$ cat config.mk
export PLATFORM = asap7
export DESIGN_NAME = cdc_status_arbiter
export DESIGN_NICKNAME = d
export VERILOG_FILES = /design/src/rtl/cdc_status_arbiter.sv
export SDC_FILE = /design/constraint.sdc
export NUM_CORES = 1
export LEC_CHECK = 0
export BUFFER_PORTS_ARGS = -buffer_cell BUFx2_ASAP7_75t_R
export CAP_MARGIN = 20
export CORE_ASPECT_RATIO = 0.8
export CORE_UTILIZATION = 55
export CORNER = WC
export CTS_CLUSTER_DIAMETER = 30
export DETAILED_ROUTE_END_ITERATION = 7
export PLACE_DENSITY_LB_ADDON = 0.25
export SETUP_SLACK_MARGIN = 20.0
export SYNTH_ARGS = -nofsm -noshare
export SYNTH_HDL_FRONTEND = slang
export SYNTH_SLANG_ARGS = --single-unit
$ cat constraint.sdc
# times in ps, capacitances in fF
create_clock -name clk_i -period 1311 [get_ports clk_i]
set_clock_uncertainty 15 [all_clocks]
set_input_delay 131.1 -clock clk_i [delete_from_list [all_inputs] [get_ports clk_i]]
set_output_delay 131.1 -clock clk_i [all_outputs]
set_load 5 [all_outputs]
$ cat src/rtl/cdc_status_arbiter.sv
// rtl/cdc_status_arbiter.sv - round-robin sharer of the 8-bit status CDC channel
//
// Purpose:
//   Source-domain arbiter. It grants one of N_REQ requesters at a time and
//   places {id[1:0], payload[5:0]} on the CDC data input. It then holds that
//   word for HOLD_CYCLES source clocks, so the slow destination side always
//   samples a coherent multi-bit value without needing a handshake.
//
// Ports:
//   clk_i       source-domain clock
//   rst_ni      asynchronous active-low reset
//   req_i       per-requester level request, held until its gnt_o pulse
//   payload_i   6-bit payload of requester k on bits [6k+5:6k]
//   gnt_o       one-hot single-cycle grant pulse
//   cdc_data_o  {id, payload} to the CDC block's source-domain data register
//   busy_o      high while a word is being held

module cdc_status_arbiter #(
    parameter int N_REQ       = 4,
    parameter int HOLD_CYCLES = 8
) (
    input  logic               clk_i,
    input  logic               rst_ni,
    input  logic [N_REQ-1:0]   req_i,
    input  logic [6*N_REQ-1:0] payload_i,
    output logic [N_REQ-1:0]   gnt_o,
    output logic [7:0]         cdc_data_o,
    output logic               busy_o
);

    localparam int CNT_W = (HOLD_CYCLES > 2) ? $clog2(HOLD_CYCLES) : 1;

    localparam logic [0:0] ST_IDLE = 1'b0;
    localparam logic [0:0] ST_HOLD = 1'b1;

    logic [0:0]       state_q, state_d;
    logic [1:0]       rr_ptr_q, rr_ptr_d;
    logic [CNT_W-1:0] cnt_q, cnt_d;
    logic [N_REQ-1:0] gnt_q, gnt_d;
    logic [7:0]       data_q, data_d;
    logic             busy_q, busy_d;

    always_comb begin
        int  idx;
        logic found;
        idx      = 0;
        found    = 1'b0;
        state_d  = state_q;
        rr_ptr_d = rr_ptr_q;
        cnt_d    = cnt_q;
        gnt_d    = '0;
        data_d   = data_q;
        busy_d   = busy_q;

        case (state_q)
            ST_IDLE: begin
                // Scan starting just after the last winner; the first hit wins.
                for (int i = 1; i <= N_REQ; i++) begin
                    idx = (int'(rr_ptr_q) + i) % N_REQ;
                    if (!found && req_i[idx]) begin
                        found       = 1'b1;
                        gnt_d[idx]  = 1'b1;
                        data_d      = {idx[1:0], payload_i[6*idx +: 6]};
                        rr_ptr_d    = idx[1:0];
                        cnt_d       = CNT_W'(HOLD_CYCLES - 1);
                        state_d     = ST_HOLD;
                        busy_d      = 1'b1;
                    end
                end
            end
            ST_HOLD: begin
                // Requests and payloads are ignored here; the word stays put.
                if (cnt_q == '0) begin
                    state_d = ST_IDLE;
                    busy_d  = 1'b0;
                end else begin
                    cnt_d = cnt_q - CNT_W'(1);
                end
            end
            default: begin
                state_d = ST_IDLE;
                busy_d  = 1'b0;
            end
        endcase
    end

    always_ff @(posedge clk_i or negedge rst_ni) begin
        if (!rst_ni) begin
            state_q  <= ST_IDLE;
            // Pointing at the last index makes requester 0 win first.
            rr_ptr_q <= 2'(N_REQ - 1);
            cnt_q    <= '0;
            gnt_q    <= '0;
            data_q   <= 8'h00;
            busy_q   <= 1'b0;
        end else begin
            state_q  <= state_d;
            rr_ptr_q <= rr_ptr_d;
            cnt_q    <= cnt_d;
            gnt_q    <= gnt_d;
            data_q   <= data_d;
            busy_q   <= busy_d;
        end
    end

    assign gnt_o      = gnt_q;
    assign cdc_data_o = data_q;
    assign busy_o     = busy_q;

endmodule

**Word level (Yosys, flattened, before mapping)**

Cells that the tools add are included.

- $add $sub $neg: 5
- Bitwise logic cells: 8
- Shift-type cells: 4
- Reduce and logical (&&, ||, !) cells: 19
- Eq/ne operators: 3
- $mul: 4
- Divide/modulo/power cells: 0
- Muxes and demuxes: 59
- $lt $le $gt $ge: 8

Operators with widths:

| kind | number |
|---|---|
| indexed part select 24 x 7 -> 6 bit | 4 |
| 2-to-1 mux 4 bit | 8 |
| 2-to-1 mux 8 bit | 4 |
| 2-to-1 mux 1 bit | 27 |
| multiplier 3 x 3 -> 6 bit (first input constant) | 4 |
| less-than comparator 3 x 4 -> 1 bit (second input constant) | 4 |
| 2-to-1 mux 3 bit | 5 |
| >= comparator 3 x 1 -> 1 bit (second input constant) | 4 |
| OR 4 bit | 3 |
| binary-select mux 1 bit (select 2 bit) | 4 |
| demux 1 bit (select 2 bit) | 4 |
| 2-to-1 mux 2 bit | 4 |
| OR reduction 2 bit | 4 |
| logical AND 1 bit | 7 |
| case mux 3 bit (2 select lines) | 1 |
| AND reduction 2 bit | 3 |
| inequality test 5 bit (second input constant) | 1 |
| adder 2 x 1 -> 2 bit (second input constant) | 2 |
| adder 2 bit (second input constant) | 2 |
| bitwise AND 1 bit (first input constant) | 4 |
| case mux 1 bit (2 select lines) | 2 |
| nonzero test 4 bit | 1 |
| logical NOT 1 bit | 3 |
| logical NOT 3 bit | 1 |
| 4 further kinds | 4 |

- Latch bits: 0
- ROM bits: 0
- Bits of input ports: 30
- Flip-flop bits (word level): 19
- Memories: 0
- Bits in writable memories: 0
- Logic and storage cells: 116

**Longest topological paths before layout**

Gate-level depths: netlist of run 1.

- Word-level depth: 20
- Mapped depth: 9

**Least setup slack after synthesis of run 1**

No wires, ideal clock.

- Path kind: input to register
- From: input port req_i[2]
- To: register data_q[4], in the netlist cdc_data_o[4]
- Path slack: 816.7 ps
- Arrival time: 443.1 ps
- Required time: 1259.8 ps
- Stages: 8
- Cells stage by stage: BUFx12f > OR3x1 > OA31x2 > AO21x1 > BUFx2 > NAND3x1 > OA33x2 > AO221x1

- Cells in the longest elaborated chain, start to end: 17

RTL lines:

| item | line | RTL |
|---|---|---|
| start: declaration | 24 | `input logic [N_REQ-1:0] req_i,` |
| binary-select mux 1 bit (select 2 bit) | 60 | `if (!found && req_i[idx]) begin` |
| 2-to-1 mux 1 bit (implied by the code) (2 in a row) | 60 |  |
| 2-to-1 mux 1 bit | 60 |  |
| 2-to-1 mux 1 bit | 55 | `case (state_q)` |
| logical NOT 1 bit | 60 |  |
| logical AND 1 bit | 60 |  |
| 2-to-1 mux 1 bit | 60 |  |
| 2-to-1 mux 1 bit | 55 |  |
| logical NOT 1 bit | 60 |  |
| logical AND 1 bit | 60 |  |
| 2-to-1 mux 1 bit | 60 |  |
| 2-to-1 mux 1 bit | 55 |  |
| logical NOT 1 bit | 60 |  |
| logical AND 1 bit | 60 |  |
| nonzero test 4 bit (no line) | n/a |  |
| AND reduction 2 bit (no line) | n/a |  |
| end signal: assignment | 101 | `data_q <= data_d;` |
| end: declaration | 40 | `logic [7:0] data_q, data_d;` |

Parallel ways exist; a longest one is shown, timed or not. The select of a mux whose other input is x is not followed.
A chain may end at the register's enable or synchronous reset.

**Worst setup path in the final report of run 1**

- From: register rr_ptr_q[0]
- To: register data_q[5], in the netlist cdc_data_o[5]

- Cells in the longest elaborated chain, start to end: 18

RTL lines:

| item | line | RTL |
|---|---|---|
| start: declaration | 37 | `logic [1:0] rr_ptr_q, rr_ptr_d;` |
| start signal: assignment | 91 | `rr_ptr_q <= 2'(N_REQ - 1);` |
| start signal: assignment | 98 | `rr_ptr_q <= rr_ptr_d;` |
| branches (longest 18 deep; another with multiplier 3 x 3 -> 6 bit) | n/a |  |

Parallel ways; which one is timed is not known. The select of a mux whose other input is x is not followed.

==> results of run 1 <==
==> per-stage QoR <==
| step | total power [mW] | hold WS [ps] | std cells |
|---|---|---|---|
| final | 0.106 | 57.2 | 312 |
| after global routing | 0.110 | 56.7 | 312 |
| after CTS | 0.106 | 58.9 | 312 |
| after detailed placement | 0.0999 | 69.2 | 308 |
| after global placement | 0.0995 | 69.1 | 308 |
| after floorplan | 0.0922 | 64.1 | 238 |
==> Yosys cell counts <==
master,number,area share
NAND2x2,1,0.0052
NOR2x1,5,0.016
OA22x2,3,0.016
NOR3x1,1,0.0058
INVx2,1,0.0021
AOI211x1,1,0.0063
TIEHIx1,1,0.0016
BUFx2,15,0.039
AOI221x1,3,0.022
AND4x1,1,0.0037
AND3x1,11,0.035
AO221x1,9,0.047
OR2x2,6,0.019
OA33x2,1,0.0052
INVx3,1,0.0026
INVx1,22,0.035
AND2x2,13,0.041
OR3x1,2,0.0063
AO22x1,9,0.042
OA211x2,8,0.033
OAI22x1,1,0.0052
AOI22x1,8,0.042
NAND2x1,7,0.022
BUFx12f,1,0.0094
OA31x2,2,0.016
NAND3x1,1,0.0058
AO222x2,1,0.0063
OR4x1,3,0.011
BUFx6f,3,0.016
XNOR2x2,1,0.0058
OA21x2,29,0.11
AO31x2,1,0.0084
DFFASRHQNx1,19,0.26
OAI21x1,5,0.021
AO21x1,17,0.053
AO22x2,2,0.010
AOI21x1,5,0.021
==> final cells by class <==
cell class | instances | area share
Tie cell | 19 | 0.0263
Inverter | 24 | 0.0346
Sequential cell | 19 | 0.228
Tap cell | 46 | 0.0424
Clock buffer | 4 | 0.00922
Timing Repair Buffer | 43 | 0.0991
Multi-Input combinational cell | 157 | 0.561
==> sequential cells by signal, summed over array words and instances (netlist names) <==
register,flops
busy_o,1
cdc_data_o,8
cnt_q,3
gnt_o,4
rr_ptr_q,2
state_q,1
==> logic make-up (layout without fill, tap and decap cells) <==
group / count (synthesis) / count (layout) / share of synthesized area
and+or+nand+nor: 51 / 51 / 0.169
other: 1 / 19 / 0.00157
xor gates and xnor gates: 1 / 1 / 0.00575
buffers and inverters: 43 / 71 / 0.104
AOI/OAI and AO/OA: 105 / 105 / 0.461
DFF: 19 / 19 / 0.258
==> worst max-delay path by stage <==
| stage | startpoint | endpoint | slack (ps) | depth (start not counted) |
|---|---|---|---|---|
| after floorplan | req_i[2] | cdc_data_o[4] | 817 | 8 |
| after global placement | req_i[0] | cdc_data_o[4] | 683 | 7 |
| after detailed placement | req_i[0] | cdc_data_o[4] | 678 | 7 |
| after CTS | rr_ptr_q[0] | cdc_data_o[5] | 686 | 6 |
| after global routing | rr_ptr_q[0] | cdc_data_o[5] | 661 | 6 |
| final | rr_ptr_q[0] | cdc_data_o[5] | 678 | 6 |
==> power by group through the flow <==
stage          clock, mW  combinational [mW]  sequential, mW
6_report         0.00626              0.0726          0.0273
5_1_grt          0.00672              0.0756          0.0277
3_5_place_dp           0              0.0722          0.0276
4_1_cts          0.00631              0.0724          0.0272
2_1_floorplan          0              0.0671          0.0251
3_3_place_gp           0              0.0720          0.0275
==> routing by layer <==
layer	up-vias	part of all wire	track usage
M5	0	0.038	0.0302
M3	165	0.42	0.128
M7	-	0	0
M2	1221	0.42	0.220
M6	0	0	0
M1	881	-	-
M4	19	0.12	0.0240
==> results.md, run 1 <==
- Area occupied by multi-input gates: 17.7 um^2
- CTS tree: built
- Tcrit/Tclk final: 0.483
- CP arrival: 658 ps
- Vias in the first global route: 1,924
- Power Density: 3350 nW/um^2
- Crit path cell chain: INVx1 > OR3x1 > OA211x2 > OAI21x1 > AO22x1 > AO31x2
- Wire length on M2: 234 um
- CP delay by family, top: compound AO/OA/AOI/OAI gates
- CTS resizes: 0
- Commonest non-fill, non-tap cell in the layout: BUFx2
- Die width: 9.96 um
- Status: completed
- Comb pwr share: 0.684
- Post-Synthesis Cells: 220
- Fill cells: 279
- Post-DP HPWL: 428 um
- Crit path capture type: flop
- Crit-path slowest cell: DFFASRHQNx1
- Critical path's largest stage delay: 177 ps
- Final wirelength: 560 um
- Grt total ovfl: 0
- Sequential power share: 0.257
- Number of diodes: 0
- Most frequent cells in the layout: BUFx2 (47), OA21x2 (29), INVx1 (22), DFFASRHQNx1 (19), TIEHIx1 (19)
- Die height: 8.37 um
- DP Worst Slack: 678 ps
- Post-route minimum period: 633 ps
- Total CTS buffers: 3
- FF-to-FF Start: rr_ptr_q[0]
- Clock-pin slew on the worst setup and hold paths: 49 ps
- Clk Latency, worst-skew pair: 66 ps
- Distinct cells, synth: 37
- CTS sink count: 19
- HP Class: in -> async
- Fin. max-slew vios: 0
- Yosys Warn Count: 1
- Sequential area share after synthesis: 0.258
- Layout cell share with drive strength beyond 1: 0.440
- Largest net degree at the start of global routing: 26
- Hold Fails Final Rpt: 0
- Std-Cell Core Area: 49.0 um^2
- Setup ws final: 678 ps
- First-pass GRT wire length: 884 um
- Register Area: 7.20 um^2
- RSZ-0062 raised after global routing: no
- FMAX: 1580 MHz
- Sw Pwr: 0.0486 mW
- Starting density of the core: 0.569
- Io pins: 43
- H-tree levels: 1
- Final instance area: 31.6 um^2
- Setup TNS: 0 ps
- FF+latch count, synth: 19
- Finish-stage setup viols: 0
- Root Driver: BUFx2
- CTS Hold Bufs: 0
- Number of cell rows: 23
- Switching portion of total power: 0.458
- Worst Max-Slew Pin Slew: 257 ps
- PortBufs: 42
- Clock buffer depth: 2
- Post-DP Area: 31.3 um^2
- M4 WL: 67 um
- Detailed Routing Iterations Pass 1: 4
- Die area: 83.3 um^2
- Routability-driven placement congestion ratio: 0.539
- Post-Syn Area: 27.9 um^2
- Postcts setup bufs: 0
- Capturing point of the worst reg2reg path: cdc_data_o[5]
- Maximum VDD drop: 0.00134 V
- Reg2Reg Depth: 6
- Number of routed nets with antenna violations: 0
- Via count: 2,286
- M3 WL post-DR: 237 um
- Util after Layout: 0.646
- Critical path fanouts, max: 18
- Area added between synthesis and finish: 13.5%
- Rel. slew slack: 0.197
- Required time worst endpoint: 1335 ps
- Worst reg2reg setup slack: 678 ps
- Final #Nets: 297
- Vias per cell: 7.33
- Max_cap viols: 0
- Cell Int Power: 0.0572 mW
- Leakage: 293 nW
- Worst Path Buf+Inv: 1
- Critical Path Start Type: flop
- DRC marker count from the first detailed-route iteration: 57
- Critical path class: reg -> reg
- GRT Overall Usage: 0.0814
- Clk network pwr share: 0.059
- Drt drc: 0
- Wire per inst: 1.79 um
- Synthesized area per cell: 0.127 um^2
(Power assumes the default switching activity.)
==> run 2, diff against run 1 <==
--- a/config.mk
+++ b/config.mk
@@ -5,6 +5,7 @@
 export SDC_FILE = /design/constraint.sdc
 export NUM_CORES = 1
 export LEC_CHECK = 0
+export ABC_AREA = 1
 export BUFFER_PORTS_ARGS = -buffer_cell BUFx2_ASAP7_75t_R
 export CAP_MARGIN = 20
 export CORE_ASPECT_RATIO = 0.8
==> constraint.sdc (replaced) <==
# times in ps, capacitances in fF
create_clock -name clk_i -period 640 [get_ports clk_i]
set_clock_uncertainty 15 [all_clocks]
set_input_delay 64 -clock clk_i [delete_from_list [all_inputs] [get_ports clk_i]]
set_output_delay 64 -clock clk_i [all_outputs]
set_load 5 [all_outputs]
==> results.md, run 2 <==
- DRC marker count from the first detailed-route iteration: 40
- Ys async rst share: 1.00
- HP Class: in -> async
- Finish-stage setup viols: 0
- Post-DP HPWL: 548 um
- Tcrit/Tclk final: 0.994
- Top cell type's share of synthesized area: 0.228
- Hold Fails Final Rpt: 0
- Synthesized area per cell: 0.119 um^2
- Total CTS buffers: 3
- Number of routed nets with antenna violations: 0
- Clock-pin slew on the worst setup and hold paths: 52 ps
- Post-route minimum period: 636 ps
- Clk Latency, worst-skew pair: 68 ps
- Std-Cell Core Area: 54.6 um^2
- Top cell by count, worst path: NOR2x2
- Largest register FFs: 8
- Final #Nets: 411
- Number of diodes: 0
- Critical path fanouts, max: 7
- Clock buffer depth: 2
- Worst Path Buf+Inv: 4
- Distinct cells, synth: 30
- Commonest non-fill, non-tap cell in the layout: BUFx2
- Most frequent cells in the layout: BUFx2 (73), OAI21x1 (44), INVx1 (40), AOI21x1 (32), NOR2x1 (21)
- Top area cells in the synthesized netlist: DFFASRHQNx1 (23%), OAI21x1 (16%), AOI21x1 (12%)
- Main flop type after synthesis: DFFASRHQNx1
- Area added between synthesis and finish: 35.4%
- CTS sink count: 19
- Vias in the first global route: 2,475
- Root Driver: BUFx2
- Detailed Routing Iterations Pass 1: 3
- Vias per cell: 6.54
- Io pins: 43
- Wire per inst: 1.79 um
- Worst Max-Slew Pin Slew: 132 ps
- Max_cap viols: 0
- H-tree levels: 1
- Critical path's largest stage delay: 125 ps
- Worst reg2reg setup slack: 4 ps
- Capturing point of the worst reg2reg path: cdc_data_o[2]
- Synth top cells by count: OAI21x1 (44), INVx1 (41), AOI21x1 (32), NOR2x1 (28), AO21x1 (20)
- CTS tree: built
- Count leader, synth: OAI21x1
- Via count: 2,801
- Required time worst endpoint: 666 ps
- Die height: 8.77 um
- CP delay by family, top: compound AO/OA/AOI/OAI gates
- Routability-driven placement congestion ratio: 0.537
- Drt drc: 0
- Worst hold slack: 10.6 ps
- Crit path capture type: flop
- Rel. slew slack: 0.588
- Post-Syn Area: 31.6 um^2
- Yosys Warn Count: 1
- FF+latch count, synth: 19
- Final wirelength: 764 um
- Die area: 91.8 um^2
- Reg2Reg Depth: 14
- Critical path class: reg -> reg
- FF-to-FF Start: rr_ptr_q[0]
- Fin. max-slew vios: 0
- Status: completed
- Crit path cell chain: INVx3 > NOR2x2 > NOR2x2 > NOR2x2 > OAI21x1 > NOR3x2 > BUFx2 > INVx4 > NOR2x1 > AOI21x1 > BUFx2 > OA21x2 > OAI21x1 > AOI21x1
- Crit-path slowest cell: DFFASRHQNx1
- First-pass GRT wire length: 1140 um
- Post-Synthesis Cells: 266
- GRT Overall Usage: 0.0945
- CP arrival: 662 ps
- Sequential area share after synthesis: 0.228
- Largest net degree at the start of global routing: 20
- Die width: 10.5 um
- Grt total ovfl: 0
- RSZ-0062 raised after global routing: yes
- PortBufs: 42
- FMAX: 1570 MHz
- Area leader, netlist: DFFASRHQNx1
- Critical Path Start Type: flop
- Layout cell share with drive strength beyond 1: 0.405
- Fill cells: 257
- Starting density of the core: 0.578
- Number of cell rows: 24
[run 2: what timing repair did]
| action | CTS | global route |
|---|---|---|
| hold endpoints to repair | 17 | 0 |
| pin swaps | 7 | 22 |
| endpoints found under the setup margin | 6 | 7 |
| setup buffers | 10 | 19 |
| resized for setup | 8 | 18 |
| cloned | 0 | 3 |
| hold buffers | 1 | 0 |
[run 2: layer usage]
metal / global-route usage / wire (um)
M7: 0 / 0
M6: 0 / 0
M5: 0.0310 / 30
M4: 0.0189 / 101
M3: 0.176 / 351
M2: 0.234 / 281
[run 2: metrics by stage]
| stage | cells | setup TNS (ps) | setup WS (ps) | cell area, um^2 | utilization |
|---|---|---|---|---|---|
| after floorplan | 284 | -56.9 | -12.9 | 32.8 | - |
| after global placement | 391 | 0 | 6.98 | 38.5 | 0.705 |
| after detailed placement | 391 | -28.9 | -9.69 | 38.5 | 0.705 |
| after CTS | 406 | 0 | 20.2 | 40.2 | 0.736 |
| after global routing | 428 | -56.7 | -16.8 | 42.7 | 0.782 |
| final | 428 | 0 | 4.07 | 42.7 | 0.782 |
[run 2: cells by family after synthesis]
logic type | Yosys count | share of synthesized area
AND/OR/NAND/NOR | 82 | 0.276
buffers and inverters | 54 | 0.0980
AO/OA/AOI/OAI | 107 | 0.381
flip-flops | 19 | 0.228
XOR/XNOR | 3 | 0.0152
other | 1 | 0.00139
[run 2: cell type report]
| type | count | area, um^2 | area share |
|---|---|---|---|
| Tap cell | 48 | 1.40 | 0.0328 |
| Multi-Input combinational cell | 192 | 22.3 | 0.522 |
| Clock buffer | 4 | 0.292 | 0.00683 |
| Tie cell | 19 | 0.831 | 0.0195 |
| Inverter | 47 | 2.25 | 0.0526 |
| Timing Repair Buffer | 99 | 8.44 | 0.198 |
| Sequential cell | 19 | 7.20 | 0.169 |
[run 2: worst max-delay path by stage]
stage | from | end | slack [ps] | cells after the start
after floorplan | rr_ptr_q[0] | cdc_data_o[0] | -13 | 13
after global placement | rr_ptr_q[0] | cdc_data_o[4] | 7 | 13
after detailed placement | rr_ptr_q[0] | cdc_data_o[2] | -10 | 12
after CTS | rr_ptr_q[0] | cdc_data_o[4] | 20 | 15
after global routing | rr_ptr_q[0] | cdc_data_o[2] | -17 | 14
final | rr_ptr_q[0] | cdc_data_o[2] | 4 | 14
[run 2: worst register-to-register path, stage by stage, from the launching register on]
cell         delay (ps)
DFFASRHQNx1         125
INVx3                49
NOR2x2               41
NOR2x2               28
NOR2x2               22
OAI21x1              49
NOR3x2               45
BUFx2                44
INVx4                17
NOR2x1               18
AOI21x1              46
BUFx2                43
OA21x2               33
OAI21x1              16
AOI21x1              19
Power of run 2 is not shown: default switching activity piles up to over one toggle a cycle in this logic, so the estimate is an artifact.
==> run 3, diff against run 2 <==
--- a/config.mk
+++ b/config.mk
@@ -11,6 +11,7 @@
 export CORE_ASPECT_RATIO = 0.8
 export CORE_UTILIZATION = 55
 export CORNER = WC
+export CTS_BUF_LIST = BUFx16f_ASAP7_75t_R
 export CTS_CLUSTER_DIAMETER = 30
 export DETAILED_ROUTE_END_ITERATION = 7
 export PLACE_DENSITY_LB_ADDON = 0.25
==> results.md, run 3 (synthesis gave the netlist of run 2 again) <==
- Post-route minimum period: 621 ps
- Crit-path slowest cell: DFFASRHQNx1
- Status: completed
- H-tree levels: 1
- CTS tree: built
- PortBufs: 42
- HP Class: in -> async
- Vias in the first global route: 2,481
- Top cell by count, worst path: NOR2x2
- Crit path capture type: flop
- Grt total ovfl: 0
- Via count: 2,740
- Crit path cell chain: INVx3 > NOR2x2 > NOR2x2 > NOR2x2 > OAI21x1 > NOR3x2 > BUFx2 > INVx4 > NOR2x1 > AOI21x1 > BUFx2 > OA21x2 > OAI21x1 > AOI21x1
- Area added between synthesis and finish: 36.8%
- Wire per inst: 1.74 um
- Highest metal used: M5
- M3 WL post-DR: 346 um
- Fill cells: 253
- CTS Hold Bufs: 0
- Final #Nets: 407
- Crit path from: rr_ptr_q[0]
- Clock buffer depth: 2
- Worst Max-Slew Pin Slew: 135 ps
- Die height: 8.77 um
- RSZ-0062 raised after global routing: yes
- GRT Overall Usage: 0.0947
- Routability-driven placement congestion ratio: 0.537
- Rel. slew slack: 0.577
- Critical Path Start Type: flop
- Number of diodes: 0
- Util after Layout: 0.791
- Die area: 91.8 um^2
- Post-DP HPWL: 548 um
- Starting density of the core: 0.578
- Std-Cell Core Area: 54.6 um^2
- Required time worst endpoint: 642 ps
- DP Worst Slack: -9.69 ps
- Clock-pin slew on the worst setup and hold paths: 14 ps
- Fin. max-slew vios: 0
- Wire length on M2: 270 um
- Final wirelength: 738 um
- Critical path's largest stage delay: 112 ps
- Max_cap viols: 0
- Detailed Routing Iterations Pass 1: 3
- Worst Path Buf+Inv: 4
- CP delay by family, top: compound AO/OA/AOI/OAI gates
- CTS sink count: 19
- FF-to-FF Start: rr_ptr_q[0]
- FMAX: 1610 MHz
- Largest register FFs: 8
- First-pass GRT wire length: 1140 um
- Largest net degree at the start of global routing: 20
- Layout cell share with drive strength beyond 1: 0.396
- Number of cell rows: 24
- Total CTS buffers: 3
- Root Driver: BUFx16f
- Critical path class: reg -> reg
- Commonest non-fill, non-tap cell in the layout: BUFx2
- Vias per cell: 6.46
- Clk Latency, worst-skew pair: 50 ps
- Hold Fails Final Rpt: 0
- Setup ws final: 18.8 ps
- Io pins: 43
- DRC marker count from the first detailed-route iteration: 44
- Most frequent cells in the layout: BUFx2 (66), OAI21x1 (44), INVx1 (40), AOI21x1 (32), NOR2x1 (21)
- CP arrival: 623 ps
- Finish-stage setup viols: 0
- Worst hold slack: 21.2 ps
- Number of routed nets with antenna violations: 0
- Critical path fanouts, max: 7
- Tcrit/Tclk final: 0.971
- Drt drc: 0
- M4 WL: 93 um
- Die width: 10.5 um
run 3: area by class of cell:
class                           count  area, um^2  share of cell area
Clock buffer                        3       0.962              0.0223
Clock inverter                      1      0.0437             0.00101
Inverter                           47        2.26              0.0524
Multi-Input combinational cell    192        22.2               0.515
Sequential cell                    19        7.20               0.167
Tap cell                           48        1.40              0.0324
Tie cell                           19       0.831              0.0193
Timing Repair Buffer               95        8.22               0.191
run 3: per-stage QoR:
step	instances	TNS, ps	cell area (um^2)
2_1_floorplan	284	-56.9	32.8
3_3_place_gp	391	0	38.5
3_5_place_dp	391	-28.9	38.5
4_1_cts	404	0	40.8
5_1_grt	424	-4.01	43.2
6_report	424	0	43.2
run 3: worst reg2reg max path, delay by kind of cell (launching register included):
family / cells / stage delay [ps]
buffers and inverters: 4 / 151
DFF: 1 / 112
and+or+nand+nor: 5 / 151
AOI/OAI and AO/OA: 5 / 159
run 3: timing repair:
item,4_1_cts,5_1_grt
gates cloned,0,2
pin swaps,7,19
setup endpoints to repair,6,7
gates resized for setup,8,19
setup buffers,9,18
hold endpoints to repair,0,0
run 3: final timing paths:
| kind | end | slack (ps) | depth (start not counted) |
|---|---|---|---|
| setup / recovery | cdc_data_o[2] | 19 | 14 |
| hold / removal | cnt_q[0] | 21 | 1 |
| setup reg to reg | cdc_data_o[2] | 19 | 14 |
| hold reg to reg | busy_o | 84 | 3 |
| max in group asynchronous | rr_ptr_q[1] | 521 | 1 |
| min in group clk_i | cdc_data_o[0] | 57 | 5 |
run 3: routing by layer:
| metal | GRT usage | vias up |
|---|---|---|
| M1 | - | 1072 |
| M2 | 0.230 | 1450 |
| M3 | 0.176 | 191 |
| M4 | 0.0229 | 27 |
| M5 | 0.0324 | 0 |
| M6 | 0 | 0 |
| M7 | 0 | - |
Power of run 3 is left out for the same reason.
